$ cat src/rtl/pcie_seq_pkg.sv
// -----------------------------------------------------------------------------
// pcie_seq_pkg
// Shared types for the PCIe PERST_n / REFCLK sequencer.
//   seq_state_e  : FSM state encoding, also driven out on the STATE port
//   seq_drive_t  : the three link-facing control levels (PERST_n, REFCLK_EN, MON_EN)
//   drive_for()  : control levels that belong to each state
// -----------------------------------------------------------------------------
package pcie_seq_pkg;

    localparam int STATE_W = 3;
    localparam int RETRY_W = 2;

    typedef enum logic [STATE_W-1:0] {
        S_OFF       = 3'd0,
        S_PWR_WAIT  = 3'd1,
        S_CLK_WAIT  = 3'd2,
        S_WAIT_LINK = 3'd3,
        S_ACTIVE    = 3'd4,
        S_HOLD      = 3'd5,
        S_FAILED    = 3'd6
    } seq_state_e;

    typedef struct packed {
        logic perst_n;
        logic refclk_en;
        logic mon_en;
    } seq_drive_t;

    // Refclk runs from CLK_WAIT onwards and is kept on through HOLD/FAILED so a
    // re-release never has to wait for the clock generators again.
    function automatic seq_drive_t drive_for(input seq_state_e s);
        seq_drive_t d;
        d = '0;
        case (s)
            S_CLK_WAIT, S_HOLD, S_FAILED: d.refclk_en = 1'b1;
            S_WAIT_LINK, S_ACTIVE:        d = '{perst_n: 1'b1, refclk_en: 1'b1, mon_en: 1'b1};
            default:                      d = '0;
        endcase
        return d;
    endfunction

endpackage

$ cat src/rtl/pcie_seq_timer.sv
// -----------------------------------------------------------------------------
// pcie_seq_timer
// Load / decrement / zero-detect interval counter used for every timed state.
// Ports:
//   CLK, RST  : clock, synchronous active-high reset
//   load      : high in the first cycle of a timed state; load_val is taken
//   load_val  : interval length N in cycles
//   done      : high in the last of the N cycles (also when N is 0 or 1)
// -----------------------------------------------------------------------------
module pcie_seq_timer #(
    parameter int CNT_W = 20
) (
    input  logic             CLK,
    input  logic             RST,
    input  logic             load,
    input  logic [CNT_W-1:0] load_val,
    output logic             done
);

    logic [CNT_W-1:0] count;
    logic [CNT_W-1:0] remaining;

    // Cycles left in the interval, including the current one. The load value
    // is used directly in the entry cycle so the interval is exactly N cycles.
    assign remaining = load ? load_val : count;
    assign done      = (remaining <= CNT_W'(1));

    always_ff @(posedge CLK) begin
        // NOTE: state registers take non-blocking assignments so every flop
        // samples the pre-edge values, independent of statement order.
        if (RST) begin
            count <= '0;
        end else if (remaining != '0) begin
            count <= remaining - CNT_W'(1);
        end else begin
            count <= '0;  // saturate at zero, never underflow
        end
    end

endmodule

$ cat src/rtl/pcie_perst_sequencer.sv
// -----------------------------------------------------------------------------
// pcie_perst_sequencer
// Sequences power good -> REFCLK_EN -> PERST_n release for one PCIe link and
// its passive monitor, waits for link-up with timeout and bounded retries.
// Ports:
//   CLK, RST   : clock, synchronous active-high reset
//   PWR_GOOD   : supply stable (sync to CLK); low forces OFF from any state
//   RST_REQ    : one-cycle warm-reset request
//   LINK_UP    : link trained (sync to CLK)
//   PERST_n    : fundamental reset, active low
//   REFCLK_EN  : reference-clock generator enable
//   MON_EN     : monitor capture enable (WAIT_LINK / ACTIVE only)
//   STATE      : current FSM state
//   RETRY_CNT  : link-up retries consumed since last good link-up
//   TMO_PULSE  : one-cycle pulse per link-up timeout
//   FAIL       : sticky failure flag, cleared only by RST
// All outputs are registered.
// -----------------------------------------------------------------------------
module pcie_perst_sequencer
    import pcie_seq_pkg::*;
#(
    parameter int T_PVPERL    = 100,
    parameter int T_PERST_CLK = 20,
    parameter int T_PERST_MIN = 10,
    parameter int LINK_TMO    = 1000,
    parameter int MAX_RETRY   = 3,
    parameter int CNT_W       = 20
) (
    input  logic               CLK,
    input  logic               RST,
    input  logic               PWR_GOOD,
    input  logic               RST_REQ,
    input  logic               LINK_UP,
    output logic               PERST_n,
    output logic               REFCLK_EN,
    output logic               MON_EN,
    output logic [STATE_W-1:0] STATE,
    output logic [RETRY_W-1:0] RETRY_CNT,
    output logic               TMO_PULSE,
    output logic               FAIL
);

    seq_state_e       state;
    logic             tmr_load;
    logic [CNT_W-1:0] tmr_val;
    logic             tmr_done;

    assign STATE = state;

    pcie_seq_timer #(.CNT_W(CNT_W)) u_timer (
        .CLK      (CLK),
        .RST      (RST),
        .load     (tmr_load),
        .load_val (tmr_val),
        .done     (tmr_done)
    );

    function automatic logic [CNT_W-1:0] interval_for(input seq_state_e s);
        case (s)
            S_PWR_WAIT:  return CNT_W'(T_PVPERL);
            S_CLK_WAIT:  return CNT_W'(T_PERST_CLK);
            S_WAIT_LINK: return CNT_W'(LINK_TMO);
            S_HOLD:      return CNT_W'(T_PERST_MIN);
            default:     return '0;
        endcase
    endfunction

    // Every transition goes through here so the registered outputs and the
    // timer load always agree with the state being entered.
    task automatic enter(input seq_state_e s);
        state                          <= s;
        {PERST_n, REFCLK_EN, MON_EN}   <= drive_for(s);
        tmr_load                       <= 1'b1;
        tmr_val                        <= interval_for(s);
    endtask

    always_ff @(posedge CLK) begin
        tmr_load  <= 1'b0;
        TMO_PULSE <= 1'b0;
        if (RST) begin
            state     <= S_OFF;
            PERST_n   <= 1'b0;
            REFCLK_EN <= 1'b0;
            MON_EN    <= 1'b0;
            RETRY_CNT <= '0;
            FAIL      <= 1'b0;
            tmr_val   <= '0;
        end else if (!PWR_GOOD && state != S_OFF) begin
            enter(S_OFF);
            RETRY_CNT <= '0;
        end else if (RST_REQ && (state == S_CLK_WAIT || state == S_WAIT_LINK ||
                                 state == S_ACTIVE   || state == S_FAILED)) begin
            enter(S_HOLD);
            // Leaving FAILED starts a fresh retry budget; warm resets elsewhere
            // keep the count.
            if (state == S_FAILED) RETRY_CNT <= '0;
        end else begin
            case (state)
                S_OFF:      if (PWR_GOOD) enter(S_PWR_WAIT);
                S_PWR_WAIT: if (tmr_done) enter(S_CLK_WAIT);
                S_CLK_WAIT: if (tmr_done) enter(S_WAIT_LINK);
                S_WAIT_LINK: begin
                    // LINK_UP wins over a coincident timeout.
                    if (LINK_UP) begin
                        enter(S_ACTIVE);
                        RETRY_CNT <= '0;
                    end else if (tmr_done) begin
                        TMO_PULSE <= 1'b1;
                        if (RETRY_CNT < RETRY_W'(MAX_RETRY)) begin
                            RETRY_CNT <= RETRY_CNT + RETRY_W'(1);
                            enter(S_HOLD);
                        end else begin
                            FAIL <= 1'b1;
                            enter(S_FAILED);
                        end
                    end
                end
                S_ACTIVE:   if (!LINK_UP) enter(S_HOLD);
                S_HOLD:     if (tmr_done) enter(S_CLK_WAIT);
                S_FAILED:   ;
                default:    enter(S_OFF);
            endcase
        end
    end

endmodule

$ cat config.mk
export PLATFORM = asap7
export DESIGN_NAME = pcie_perst_sequencer
export DESIGN_NICKNAME = d
export VERILOG_FILES = /design/src/rtl/pcie_seq_pkg.sv /design/src/rtl/pcie_seq_timer.sv /design/src/rtl/pcie_perst_sequencer.sv
export SDC_FILE = /design/constraint.sdc
export NUM_CORES = 1
export LEC_CHECK = 0
export BUFFER_PORTS_ARGS = -buffer_cell BUFx2_ASAP7_75t_R
export CELL_PAD_IN_SITES_DETAIL_PLACEMENT = 1
export CELL_PAD_IN_SITES_GLOBAL_PLACEMENT = 1
export CORE_MARGIN = 1
export CORE_UTILIZATION = 50
export CORNER = BC
export DETAILED_ROUTE_END_ITERATION = 6
export GPL_ROUTABILITY_DRIVEN = 0
export PLACE_DENSITY_LB_ADDON = 0.2
export SLEW_MARGIN = 20
export SYNTH_ARGS = -nofsm -noshare
export SYNTH_HDL_FRONTEND = slang
export SYNTH_SLANG_ARGS = --single-unit
$ cat constraint.sdc
# times in ps, capacitances in fF
create_clock -name CLK -period 450 [get_ports CLK]
set_clock_uncertainty 10 [all_clocks]
set_input_delay 90 -clock CLK [delete_from_list [all_inputs] [get_ports CLK]]
set_output_delay 90 -clock CLK [all_outputs]
set_load 5 [all_outputs]
Word level (Yosys, flattened, before mapping)

Cells that the tools add are included.

Word-level logic and storage cells: 111
Bits in latches: 0
Output and inout port bits: 10
Flip-flop bits (word level): 51
Memories kept: 0
Memory bits (writable): 0
Input port bits: 5
Memory bits (read-only): 0

Order comparisons: 2
Reductions and logical operators: 24
Add/sub/neg operators: 2
Bitwise operators: 7
Divide/modulo/power cells: 0
Mux-type cells: 46
Equality and inequality tests: 18
Shift-type cells: 0
Multipliers: 0

Operators with widths:

| kind                  | count |
|---|---|
| $mux 20               | 7 |
| $pmux 20 s6           | 1 |
| $mux 3                | 7 |
| $le 20x1->1 const B   | 1 |
| $reduce_bool 20->1    | 1 |
| $sub 20x1->20 const B | 1 |
| $pmux 3 s6            | 1 |
| $reduce_and 6->1      | 3 |
| $mux 1                | 17 |
| $mux 2                | 7 |
| $pmux 1 s6            | 2 |
| $pmux 1 s5            | 2 |
| $eq 3x3->1 const B    | 3 |
| $reduce_bool 3->1     | 3 |
| $mux 4                | 2 |
| $ne 2x2->1 const B    | 4 |
| $reduce_and 4->1      | 2 |
| $not 1->1             | 7 |
| $eq 3x2->1 const B    | 2 |
| $ne 3x2->1 const B    | 2 |
| $ne 3x3->1 const B    | 2 |
| $reduce_or 2->1       | 3 |
| $reduce_or 3->1       | 2 |
| $reduce_or 5->1       | 1 |
| other kinds (12)      | 16 |

Depth between registers and ports, before layout

Gate-level depths: netlist of run 1.

Word-level depth: 7
Gate-level depth with buffers: 9
Depth with buffers taken out: 6

Hierarchy

A second synthesis of run 1 with hierarchy kept.

Cell total of the unflattened synthesis: 317
Area, all modules: 39.220 µm²

By module, submodules not included:

| module               | sequential area each (µm²) | cells each | area an instance (µm²) | instances |
|---|---|---|---|---|
| pcie_seq_timer       | 5.832                      | 178        | 22.716                 | 1 |
| pcie_perst_sequencer | 4.957                      | 139        | 16.505                 | 1 |

Worst setup path before layout of run 1

Ideal clock, no wire load.

Kind: in2reg
Start point: input port LINK_UP
End point: register tmr_val[6]
Buffers on the path: 1
Setup slack: 216.7 ps
Data arrival time: 208.2 ps
Required time: 425.0 ps
Setup time: 15.0 ps
Stages: 7
Cell sequence: NOR2x1 -> AND3x1 -> AOI21x1 -> AO21x1 -> BUFx6f -> AND5x1 -> AO21x2

Cells in the longest elaborated chain, start to end: 2
Elaborated cells between the ends (all ways): 5
Classes of those cells: 2 x eq/ne; 2 x mux; 1 x reduce/logical

RTL lines:

| what                                                             | RTL line                   | source |
|---|---|---|
| start: declaration                                               | pcie_perst_sequencer.sv:33 | `input logic LINK_UP,` |
| $ne 3x3->1 (no source line), or another cell as far along        | --                         |  |
| $reduce_and 6->1 (no source line) or $pmux 20 s6 (tied branches) | --                         |  |
| end signal: assignment                                           | pcie_perst_sequencer.sv:87 | `tmr_val <= '0;` |
| end: declaration                                                 | pcie_perst_sequencer.sv:45 | `logic [CNT_W-1:0] tmr_val;` |

Several ways; a longest one is shown, not always the timed one.
A chain may end at the register's enable or synchronous reset.

Final worst setup path of run 1

Start point: register tmr_load
End point: register u_timer.count[6]

Cells in the longest elaborated chain, start to end: 4
Elaborated cells between the ends (all ways): 5
Classes of those cells: 1 x add/sub; 1 x mux; 1 x bitwise; 2 x reduce/logical

RTL lines:

| what                                                                  | RTL line                   | source |
|---|---|---|
| start: declaration                                                    | pcie_perst_sequencer.sv:44 | `logic tmr_load;` |
| start signal: assignment                                              | pcie_perst_sequencer.sv:78 | `tmr_load <= 1'b0;` |
| $mux 20 *                                                             | pcie_seq_timer.sv:25       | `assign remaining = load ? load_val : count;` |
| parallel branches: the longest is 3 deep, another holds $sub 20x1->20 | --                         |  |
| end signal: assignment                                                | pcie_seq_timer.sv:34       | `count <= remaining - CNT_W'(1);` |
| end: declaration                                                      | pcie_seq_timer.sv:20       | `logic [CNT_W-1:0] count;` |

Every way passes the cells marked *.

==> results of run 1 <==
-- worst max-delay path, delay by kind of cell (launching register included) --
family	cells	cell delay [ps]
AOI/OAI and AO/OA	3	112
DFF	1	75
buffers and inverters	1	59
and+or+nand+nor	2	58
-- flip-flops by register name, indices dropped and copies added, names as in the netlist --
name	flops
RETRY_CNT	2
MON_EN	1
STATE	3
TMO_PULSE	1
u_timer.count	20
tmr_load	1
PERST_n	1
tmr_val	6
FAIL	1
REFCLK_EN	1
-- synthesized netlist by cell type --
cell type | count | area [sq um]
INVx2 | 2 | 0.117
BUFx2 | 14 | 1.02
OA21x2 | 19 | 1.94
AO21x2 | 3 | 0.306
AND4x1 | 6 | 0.612
XOR2x2 | 1 | 0.160
AOI21x1 | 16 | 1.87
AND4x2 | 1 | 0.117
DFFHQNx1 | 37 | 10.8
NAND2x1 | 10 | 0.875
XNOR2x2 | 6 | 0.962
AOI221x1 | 1 | 0.204
AND5x2 | 2 | 0.583
AND5x1 | 3 | 0.350
OR3x1 | 10 | 0.875
BUFx3 | 1 | 0.0875
AO32x1 | 1 | 0.117
AO22x1 | 1 | 0.131
BUFx6f | 4 | 0.583
INVx3 | 1 | 0.0729
AO32x2 | 1 | 0.131
AOI211x1 | 7 | 1.22
AO221x1 | 1 | 0.146
OR2x2 | 6 | 0.525
INVx1 | 19 | 0.831
AND3x1 | 16 | 1.40
AND2x4 | 1 | 0.146
AND2x2 | 19 | 1.66
OAI22x1 | 1 | 0.146
OA211x2 | 9 | 1.05
NOR3x1 | 1 | 0.160
AO21x1 | 33 | 2.89
NOR2x1 | 10 | 0.875
AO22x2 | 1 | 0.146
OAI21x1 | 5 | 0.583
-- per-stage QoR --
stage / instance area [sq um] / utilization [%]
after floorplan: 33.7 / -
after global placement: 34.8 / 52.6
after detailed placement: 34.8 / 52.6
after CTS: 36.0 / 54.5
after global routing: 36.0 / 54.5
final: 36.0 / 54.5
-- cells in the final DEF (no fill, tap or decap), types with 6 or more instances in the layout --
cell	n
OA21x2	19
OR2x2	6
AOI211x1	7
OR3x1	10
INVx1	19
NOR2x1	10
XNOR2x2	6
AND2x2	19
AND3x1	16
BUFx2	19
OA211x2	9
AO21x1	33
AOI21x1	16
DFFHQNx1	37
NAND2x1	10
AND4x1	6
-- power by group through the flow --
stage | registers (W) | logic [W] | clock network [W]
CTS | 0.000242 | 0.000433 | 0.000102
detailed placement | 0.000247 | 0.000432 | 0
global placement | 0.000247 | 0.000429 | 0
floorplan | 0.000222 | 0.000443 | 0
finish | 0.000242 | 0.000432 | 0.000101
global route | 0.000245 | 0.000452 | 0.000106
-- final cells by class --
| type | instances | area, sq um | share of cell area [%] |
|---|---|---|---|
| Inverter | 22 | 1.02 | 2.84 |
| Multi-Input combinational cell | 191 | 20.2 | 56.1 |
| Clock buffer | 6 | 0.802 | 2.23 |
| Timing Repair Buffer | 14 | 1.02 | 2.84 |
| Clock inverter | 2 | 0.423 | 1.18 |
| Tap cell | 60 | 1.75 | 4.86 |
| Sequential cell | 37 | 10.8 | 30.0 |
-- final timing paths --
check                                    start                            to  depth (start not counted)
hold / removal    u_timer.count[19]$_SDFF_PP0_  u_timer.count[19]$_SDFF_PP0_                          2
hold reg to reg   u_timer.count[19]$_SDFF_PP0_  u_timer.count[19]$_SDFF_PP0_                          2
setup reg to reg           tmr_load$_SDFF_PP0_   u_timer.count[6]$_SDFF_PP0_                          6
setup / recovery           tmr_load$_SDFF_PP0_   u_timer.count[6]$_SDFF_PP0_                          6
-- cell families (layout without fill, tap and decap cells) --
logic type / Yosys count / count (layout)
buffers and inverters: 41 / 44
flip-flops: 37 / 37
AND/OR/NAND/NOR: 85 / 85
XOR/XNOR: 7 / 7
AO/OA/AOI/OAI: 99 / 99
-- per-layer routing --
metal	vias to the layer above	track usage (%)	share of wire, %
M7	-	0	0
M6	0	0	0
M5	0	2.04	1.7
M4	11	2.56	6.3
M3	92	14.4	47
M2	1316	20.1	45
M1	951	-	-
==> flow_summary_export.csv, run 1 <==
group,metric,value,unit
timing,period_share,71.4,%
worst_setup_path,path_max_fanout,28,
pwr,power.density,21600,nW/um^2
worst_setup_path,cp_data_arrival_time,353,ps
pwr,p_int,0.000453,W
place,port_buffers,14,
final_layout,fin_cells,332,
timing,slew_viol_final,0,
global_routing,grt_pass1_vias,2216,
global_routing,grt_max_degree,29,
synth,syn-num-nets,274,
worst_hold_path,min_path_type,"flip-flop to flip-flop",
place,dp_slack,126,ps
clock_tree,clockBufferDepth,2,
clock_tree,hold_buffers,0,
floorplanning,initial_core_util,51.0,%
timing,finalHoldViolations,0,
global_routing,grt_pass1_wl,1.05,mm
synth,postSynthAreaPerCell,0.125,sq um
pwr,power_leakage,22.3,nW
final_layout,final_nets,276,
synth,synthesis.area,33.7,sq um
pwr,peakVddDrop,3.90,mV
worst_setup_path,cp_cell_sequence,"INVx2, AO22x2, AND4x2, AND2x4, AOI21x1, OA211x2",
synth,synthCells,269,
clock_tree,cts_buffers,5,
outcome,status,"finished, final reports clean",
clock_tree,cts_max_level,2,
clock_tree,cts_setup_buffers,0,
worst_setup_path,rrSetupSlack,129,ps
timing,rsz0062_at_grt,"no",
floorplanning,die_h,10.2,um
pwr,power_switching,0.000323,W
routing,wl_m3,298,um
job,max-cap-violations,0,
global_routing,grt-ovfl-total,0,
routing,drcViolationCount,0,
worst_setup_path,crit_required,482,ps
synth,yosysWarnings,1,
routing,first_iter_violations,26,
pwr,finalPower,0.000776,W
synth,synthXorXnorAreaFrac,3.33,%
worst_setup_path,cpMaxStageDelayCell,"DFFHQNx1",
routing,post_drt_wl_per_cell,1.92,um
clock_tree,insertion_delay,42,ps
floorplanning,die-area,104,sq um
routing,wl_m2,287,um
timing,fmax,3110,MHz
pwr,comb_power_share,55.7,%
final_layout,drive_above_1_share,34.6,%
routing,via_per_inst,7.14,
worst_setup_path,end_kind,"flip-flop",
timing,tightest_slew,104,ps
pwr,switching_share,41.7,%
pwr,p_clk_share,13.0,%
timing,timing.hold.ws,34.4,ps
final_layout,area_growth_syn_to_layout,6.84,%
clock_tree,post_cts_resized,0,
routing,drt-total-wl,637,um
synth,ys_seq_area_share,32.0,%
place,dp_hpwl,469,um
floorplanning,rows,30,
place,dp.cells,324,
final_layout,n_fill_cell,471,
timing,layout_setup_ws,129,ps
worst_setup_path,crit_path_start_kind,"flip-flop",
clock_tree,cts_tree,"built",
floorplanning,die_w,10.2,um
worst_setup_path,critPathMaxStageDelay,75,ps
final_layout,num_antenna_cells,0,
clock_tree,ctsRootBufferMaster,"BUFx2",
worst_setup_path,crit_type,"flip-flop to flip-flop",
timing,finalSetupViolations,0,
routing,dr.pass1.iters,3,
synth,synth_compound_gate_area_share,32.3,%
synth,synth_cell_types,35,
pwr,seqPwrFrac,31.2,%
synth,synth.ff_latch_count,37,
floorplanning,io_pins,15,
synth,synth-simple-area-share,24.3,%
synth,synth_comb_area_leader,"compound AO/OA/AOI/OAI gates",
routing,m4WireLength,40,um
timing,final.setup.tns,0,ps
timing,relSlewSlack,67.6,%
routing,vias,2370,
global_routing,grt_use_total,8.01,%
clock_tree,cts.sinks,37,
timing,finalCriticalPeriod,321,ps
routing,ant_nets,0,
floorplanning,core-area,66.0,sq um
synth,yosys.area_share.adder,0,%
clock_tree,clk_pin_slew_worst_paths,32,ps
(Power assumes the default switching activity.)
==> inputs of run 2 (changes only) <==
--- a/config.mk
+++ b/config.mk
@@ -9,7 +9,7 @@
 export CELL_PAD_IN_SITES_DETAIL_PLACEMENT = 1
 export CELL_PAD_IN_SITES_GLOBAL_PLACEMENT = 1
 export CORE_MARGIN = 1
-export CORE_UTILIZATION = 50
+export CORE_UTILIZATION = 44
 export CORNER = BC
 export DETAILED_ROUTE_END_ITERATION = 6
 export GPL_ROUTABILITY_DRIVEN = 0
==> constraint.sdc (replaced) <==
# times in ps, capacitances in fF
create_clock -name CLK -period 270 [get_ports CLK]
set_clock_uncertainty 10 [all_clocks]
set_input_delay 54 -clock CLK [delete_from_list [all_inputs] [get_ports CLK]]
set_output_delay 54 -clock CLK [all_outputs]
set_load 5 [all_outputs]
==> flow_summary_export.csv, run 2 (synthesis gave the netlist of run 1 again) <==
group,metric,value,unit
pwr,power.density,35100,nW/um^2
worst_setup_path,rrSetupSlack,18,ps
worst_setup_path,crit_required,291,ps
clock_tree,cts.sinks,37,
timing,tightest_slew,61.8,ps
worst_setup_path,path_max_fanout,16,
floorplanning,die-area,116,sq um
floorplanning,rows,32,
worst_hold_path,min_from,"RST_REQ",
clock_tree,clockBufferDepth,2,
job,max-cap-violations,0,
routing,wl_m2,271,um
routing,drt-total-wl,659,um
routing,via_per_inst,6.88,
timing,fmax,3980,MHz
global_routing,use_m2,16.3,%
clock_tree,ctsRootBufferMaster,"BUFx2",
global_routing,grt_use_total,7.35,%
timing,slew_viol_final,0,
worst_setup_path,cpMaxStageDelayCell,"DFFHQNx1",
routing,drcViolationCount,0,
routing,m4WireLength,28,um
final_layout,n_fill_cell,500,
final_layout,fin_cells,345,
clock_tree,hold_buffers,0,
timing,finalCriticalPeriod,252,ps
global_routing,grt-ovfl-total,0,
worst_setup_path,rr_endpoint,"tmr_val[8]$_SDFFE_PP0P_",
place,dp_hpwl,509,um
global_routing,grt_pass1_vias,2278,
final_layout,most-common-layout-cells,"37 x DFFHQNx1, 33 x AO21x1",
worst_setup_path,reg2reg_depth,7,
floorplanning,die_w,10.7,um
global_routing,grt_max_degree,17,
worst_setup_path,r2r_start,"tmr_load$_SDFF_PP0_",
worst_setup_path,crit_type,"flip-flop to flip-flop",
timing,finalHoldViolations,0,
worst_setup_path,critPathMaxStageDelay,47,ps
routing,ant_nets,0,
pwr,power_leakage,23.0,nW
routing,dr.pass1.iters,2,
worst_hold_path,min_to,"TMO_PULSE$_SDFF_PP0_",
routing,first_iter_violations,26,
routing,wl_m3,348,um
final_layout,final_nets,285,
global_routing,m4_usage,1.54,%
outcome,status,"finished, final reports clean",
clock_tree,insertion_delay,39,ps
pwr,peakVddDrop,5.51,mV
global_routing,busiest_layer,"M2",
timing,relSlewSlack,80.7,%
floorplanning,core-area,75.1,sq um
worst_setup_path,cp_data_arrival_time,272,ps
floorplanning,die_h,10.7,um
global_routing,grt.m3_usage,15.9,%
timing,rsz0062_at_grt,"no",
clock_tree,cts_setup_buffers,0,
worst_setup_path,cp_cell_sequence,"BUFx6f, AND2x2, AO32x2, AND5x2, AO21x1, AND5x1, AO21x2",
clock_tree,clk_pin_slew_worst_paths,28,ps
final_layout,largest_reg_flops,20,
global_routing,grt_pass1_wl,1.09,mm
clock_tree,cts_max_level,2,
final_layout,final_common_cell,"DFFHQNx1",
floorplanning,io_pins,15,
clock_tree,post_cts_resized,0,
timing,finalSetupViolations,0,
final_layout,largest-register,"u_timer.count",
timing,final.setup.tns,0,ps
worst_hold_path,min_delay_path_depth,3,
routing,vias,2375,
final_layout,area_growth_syn_to_layout,8.27,%
place,dp.cells,337,
worst_setup_path,crit_path_start_kind,"flip-flop",
worst_hold_path,min_path_type,"input port to flip-flop",
final_layout,drive_above_1_share,36.7,%
worst_setup_path,end_kind,"flip-flop",
floorplanning,initial_core_util,44.8,%
timing,period_share,93.2,%
final_layout,num_antenna_cells,0,
routing,post_drt_wl_per_cell,1.91,um
clock_tree,cts_buffers,5,
clock_tree,cts_tree,"built",
place,port_buffers,14,
## run 2: final cells by class
class,instances,area [sq um],share of cell area (%)
clock inverter,2,0.146,0.400
inverter,22,1.02,2.80
clock buffer,6,0.598,1.64
multi-input combinational,191,20.2,55.3
timing repair buffer,23,1.87,5.12
sequential,37,10.8,29.6
tap,64,1.87,5.12
## run 2: stage by stage
stage | power [W] | instance area, sq um | hold WS [ps] | utilization (%) | setup slack, ps
2_1_floorplan | 0.00111 | 33.7 | 31.5 | - | 39.9
3_3_place_gp | 0.00115 | 35.7 | 32.1 | 47.6 | 22.4
3_5_place_dp | 0.00116 | 35.7 | 33.4 | 47.6 | 19.8
4_1_cts | 0.00128 | 36.5 | 23.6 | 48.5 | 19.8
5_1_grt | 0.00132 | 36.5 | 23.9 | 48.5 | 11.9
6_report | 0.00128 | 36.5 | 25.1 | 48.5 | 18.5
## run 2: how the worst max path moves through the flow
stage                                 startpoint                      end  slack [ps]  depth (start not counted)
finish                       tmr_load$_SDFF_PP0_  tmr_val[8]$_SDFFE_PP0P_          18                          7
CTS                          tmr_load$_SDFF_PP0_  tmr_val[8]$_SDFFE_PP0P_          20                          7
floorplan           u_timer.count[10]$_SDFF_PP0_  tmr_val[6]$_SDFFE_PP0P_          40                          8
global route                 tmr_load$_SDFF_PP0_  tmr_val[3]$_SDFFE_PP0P_          12                          7
detailed placement           tmr_load$_SDFF_PP0_  tmr_val[8]$_SDFFE_PP0P_          20                          7
global placement             tmr_load$_SDFF_PP0_  tmr_val[6]$_SDFFE_PP0P_          22                          7
## run 2: report_power, final
part / switching (W) / leakage, nW / internal [W]
clock network: 0.0000737 / 0.544 / 0.0000543
logic: 0.000405 / 16.4 / 0.000373
registers: 0.0000538 / 6.03 / 0.000319
total: 0.000532 / 23.0 / 0.000746
## run 2: critical path: cells and delay by family (launching register included)
family                 cells  cell delay, ps
AOI/OAI and AO/OA          3              77
buffers and inverters      1              20
DFF                        1              47
and+or+nand+nor            3              84
## run 2: layer usage
| metal | part of all wire [%] | up-vias |
|---|---|---|
| M1 | - | 969 |
| M2 | 41 | 1311 |
| M5 | 1.7 | 0 |
| M3 | 53 | 83 |
| M7 | 0 | - |
| M6 | 0 | 0 |
| M4 | 4.2 | 12 |
==> inputs of run 3 (changes only) <==
--- a/config.mk
+++ b/config.mk
@@ -5,15 +5,16 @@
 export SDC_FILE = /design/constraint.sdc
 export NUM_CORES = 1
 export LEC_CHECK = 0
-export BUFFER_PORTS_ARGS = -buffer_cell BUFx2_ASAP7_75t_R
 export CELL_PAD_IN_SITES_DETAIL_PLACEMENT = 1
 export CELL_PAD_IN_SITES_GLOBAL_PLACEMENT = 1
 export CORE_MARGIN = 1
-export CORE_UTILIZATION = 44
+export CORE_UTILIZATION = 45
 export CORNER = BC
 export DETAILED_ROUTE_END_ITERATION = 6
+export DONT_BUFFER_PORTS = 1
 export GPL_ROUTABILITY_DRIVEN = 0
 export PLACE_DENSITY_LB_ADDON = 0.2
+export REMOVE_ABC_BUFFERS = 1
 export SLEW_MARGIN = 20
 export SYNTH_ARGS = -nofsm -noshare
 export SYNTH_HDL_FRONTEND = slang
==> flow_summary_export.csv, run 3 (synthesis gave the netlist of run 1 again) <==
group,metric,value,unit
outcome,status,"finished, final reports clean",
pwr,finalPower,0.00125,W
worst_setup_path,crit_type,"flip-flop to flip-flop",
worst_setup_path,end_kind,"flip-flop",
floorplanning,core-area,71.9,sq um
clock_tree,clockBufferDepth,2,
worst_hold_path,min_delay_path_depth,2,
worst_setup_path,crit_start,"tmr_load$_SDFF_PP0_",
clock_tree,insertion_delay,38,ps
final_layout,final_common_cell,"DFFHQNx1",
floorplanning,io_pins,15,
final_layout,final_nets,274,
clock_tree,hold_buffers,0,
worst_setup_path,cp_data_arrival_time,271,ps
clock_tree,clk_pin_slew_worst_paths,23,ps
final_layout,seq_area,10.8,sq um
routing,post_drt_wl_per_cell,1.97,um
timing,rsz0062_at_grt,"no",
routing,first_iter_violations,61,
clock_tree,cts_setup_buffers,0,
worst_hold_path,min_path_type,"input port to flip-flop",
clock_tree,cts_buffers,5,
floorplanning,rows,31,
floorplanning,die_h,10.7,um
worst_setup_path,crit_required,291,ps
clock_tree,cts_max_level,2,
clock_tree,ctsRootBufferMaster,"BUFx2",
routing,dr.pass1.iters,2,
final_layout,area_growth_syn_to_layout,5.28,%
clock_tree,post_cts_resized,0,
clock_tree,cts_tree,"built",
global_routing,grt_pass1_vias,2247,
global_routing,grt-ovfl-total,0,
floorplanning,die-area,113,sq um
pwr,peakVddDrop,5.49,mV
worst_setup_path,r2r_start,"tmr_load$_SDFF_PP0_",
worst_setup_path,reg2reg_depth,7,
final_layout,largest-register,"u_timer.count",
timing,fmax,4000,MHz
final_layout,drive_above_1_share,33.8,%
final_layout,n_fill_cell,477,
timing,period_share,92.6,%
pwr,power_leakage,22.2,nW
worst_setup_path,rrSetupSlack,20,ps
timing,finalHoldViolations,0,
global_routing,grt_use_total,7.35,%
pwr,power.density,35200,nW/um^2
timing,final.setup.tns,0,ps
place,dp_hpwl,501,um
worst_setup_path,rr_endpoint,"tmr_val[8]$_SDFFE_PP0P_",
timing,finalSetupViolations,0,
job,max-cap-violations,0,
routing,ant_nets,0,
place,dp.cells,324,
place,port_buffers,0,
floorplanning,die_w,10.7,um
worst_setup_path,endpoint,"tmr_val[8]$_SDFFE_PP0P_",
final_layout,num_antenna_cells,0,
floorplanning,initial_core_util,46.9,%
clock_tree,cts.sinks,37,
timing,finalCriticalPeriod,250,ps
timing,slew_viol_final,0,
routing,drcViolationCount,0,
final_layout,most-common-layout-cells,"37 x DFFHQNx1, 33 x AO21x1, 19 x INVx1, 19 x OA21x2, 19 x AND2x2",
worst_setup_path,path_max_fanout,16,
worst_setup_path,crit_path_start_kind,"flip-flop",
final_layout,final_util,49.3,%
timing,tightest_slew,62.1,ps
final_layout,fin_cells,331,
routing,drt-total-wl,651,um
global_routing,grt_max_degree,18,
routing,vias,2376,
final_layout,largest_reg_flops,20,
routing,via_per_inst,7.18,
timing,relSlewSlack,80.6,%
global_routing,grt_pass1_wl,1.07,mm
final_layout,multiInputGateArea,20.2,sq um
run 3: cell types whose count changed in the layout (fill, tap and decap cells not counted):
| cell | delta |
|---|---|
| INVx3 | -2 |
| BUFx12 | -1 |
| BUFx3 | +3 |
| BUFx2 | -13 |
| BUFx4f | +1 |
run 3: per-stage QoR:
step / hold slack, ps / instance area (sq um) / setup WS (ps)
2_1_floorplan: 31.5 / 32.0 / -18.9
3_3_place_gp: 32.9 / 34.9 / 22.4
3_5_place_dp: 33.3 / 34.9 / 19.6
4_1_cts: 8.08 / 35.5 / 22.0
5_1_grt: 6.84 / 35.5 / 12.5
6_report: 9.36 / 35.5 / 19.9
run 3: where the power goes:
part	leakage [nW]	internal [W]	switching [W]
Combinational	15.8	0.000370	0.000402
Sequential	6.03	0.000319	0.0000525
Clock	0.348	0.0000387	0.0000671
run 3: worst min path at each step:
stage	to	from
2_1_floorplan	u_timer.count[19]$_SDFF_PP0_	u_timer.count[19]$_SDFF_PP0_
6_report	u_timer.count[19]$_SDFF_PP0_	RST
3_5_place_dp	u_timer.count[19]$_SDFF_PP0_	u_timer.count[19]$_SDFF_PP0_
5_1_grt	u_timer.count[19]$_SDFF_PP0_	RST
4_1_cts	u_timer.count[19]$_SDFF_PP0_	RST
3_3_place_gp	u_timer.count[19]$_SDFF_PP0_	u_timer.count[19]$_SDFF_PP0_
run 3: cell type report:
cell class	count	area share, %
clock buffer	7	1.56
inverter	22	2.88
multi-input combinational	191	56.9
sequential	37	30.4
tap	62	5.10
timing repair buffer	12	3.12
run 3: critical path, cell delays in order, from the launching register on:
cell      delay (ps)
DFFHQNx1          47
BUFx6f            20
AND2x2            18
AO32x2            26
AND5x2            33
AO21x1            37
AND5x1            34
AO21x2            13
run 3: per-layer routing:
| metal | track usage (%) | wire, um |
|---|---|---|
| M7 | 0 | 0 |
| M6 | 0 | 0 |
| M5 | 2.29 | 17 |
| M4 | 1.73 | 35 |
| M3 | 15.3 | 330 |
| M2 | 16.2 | 267 |
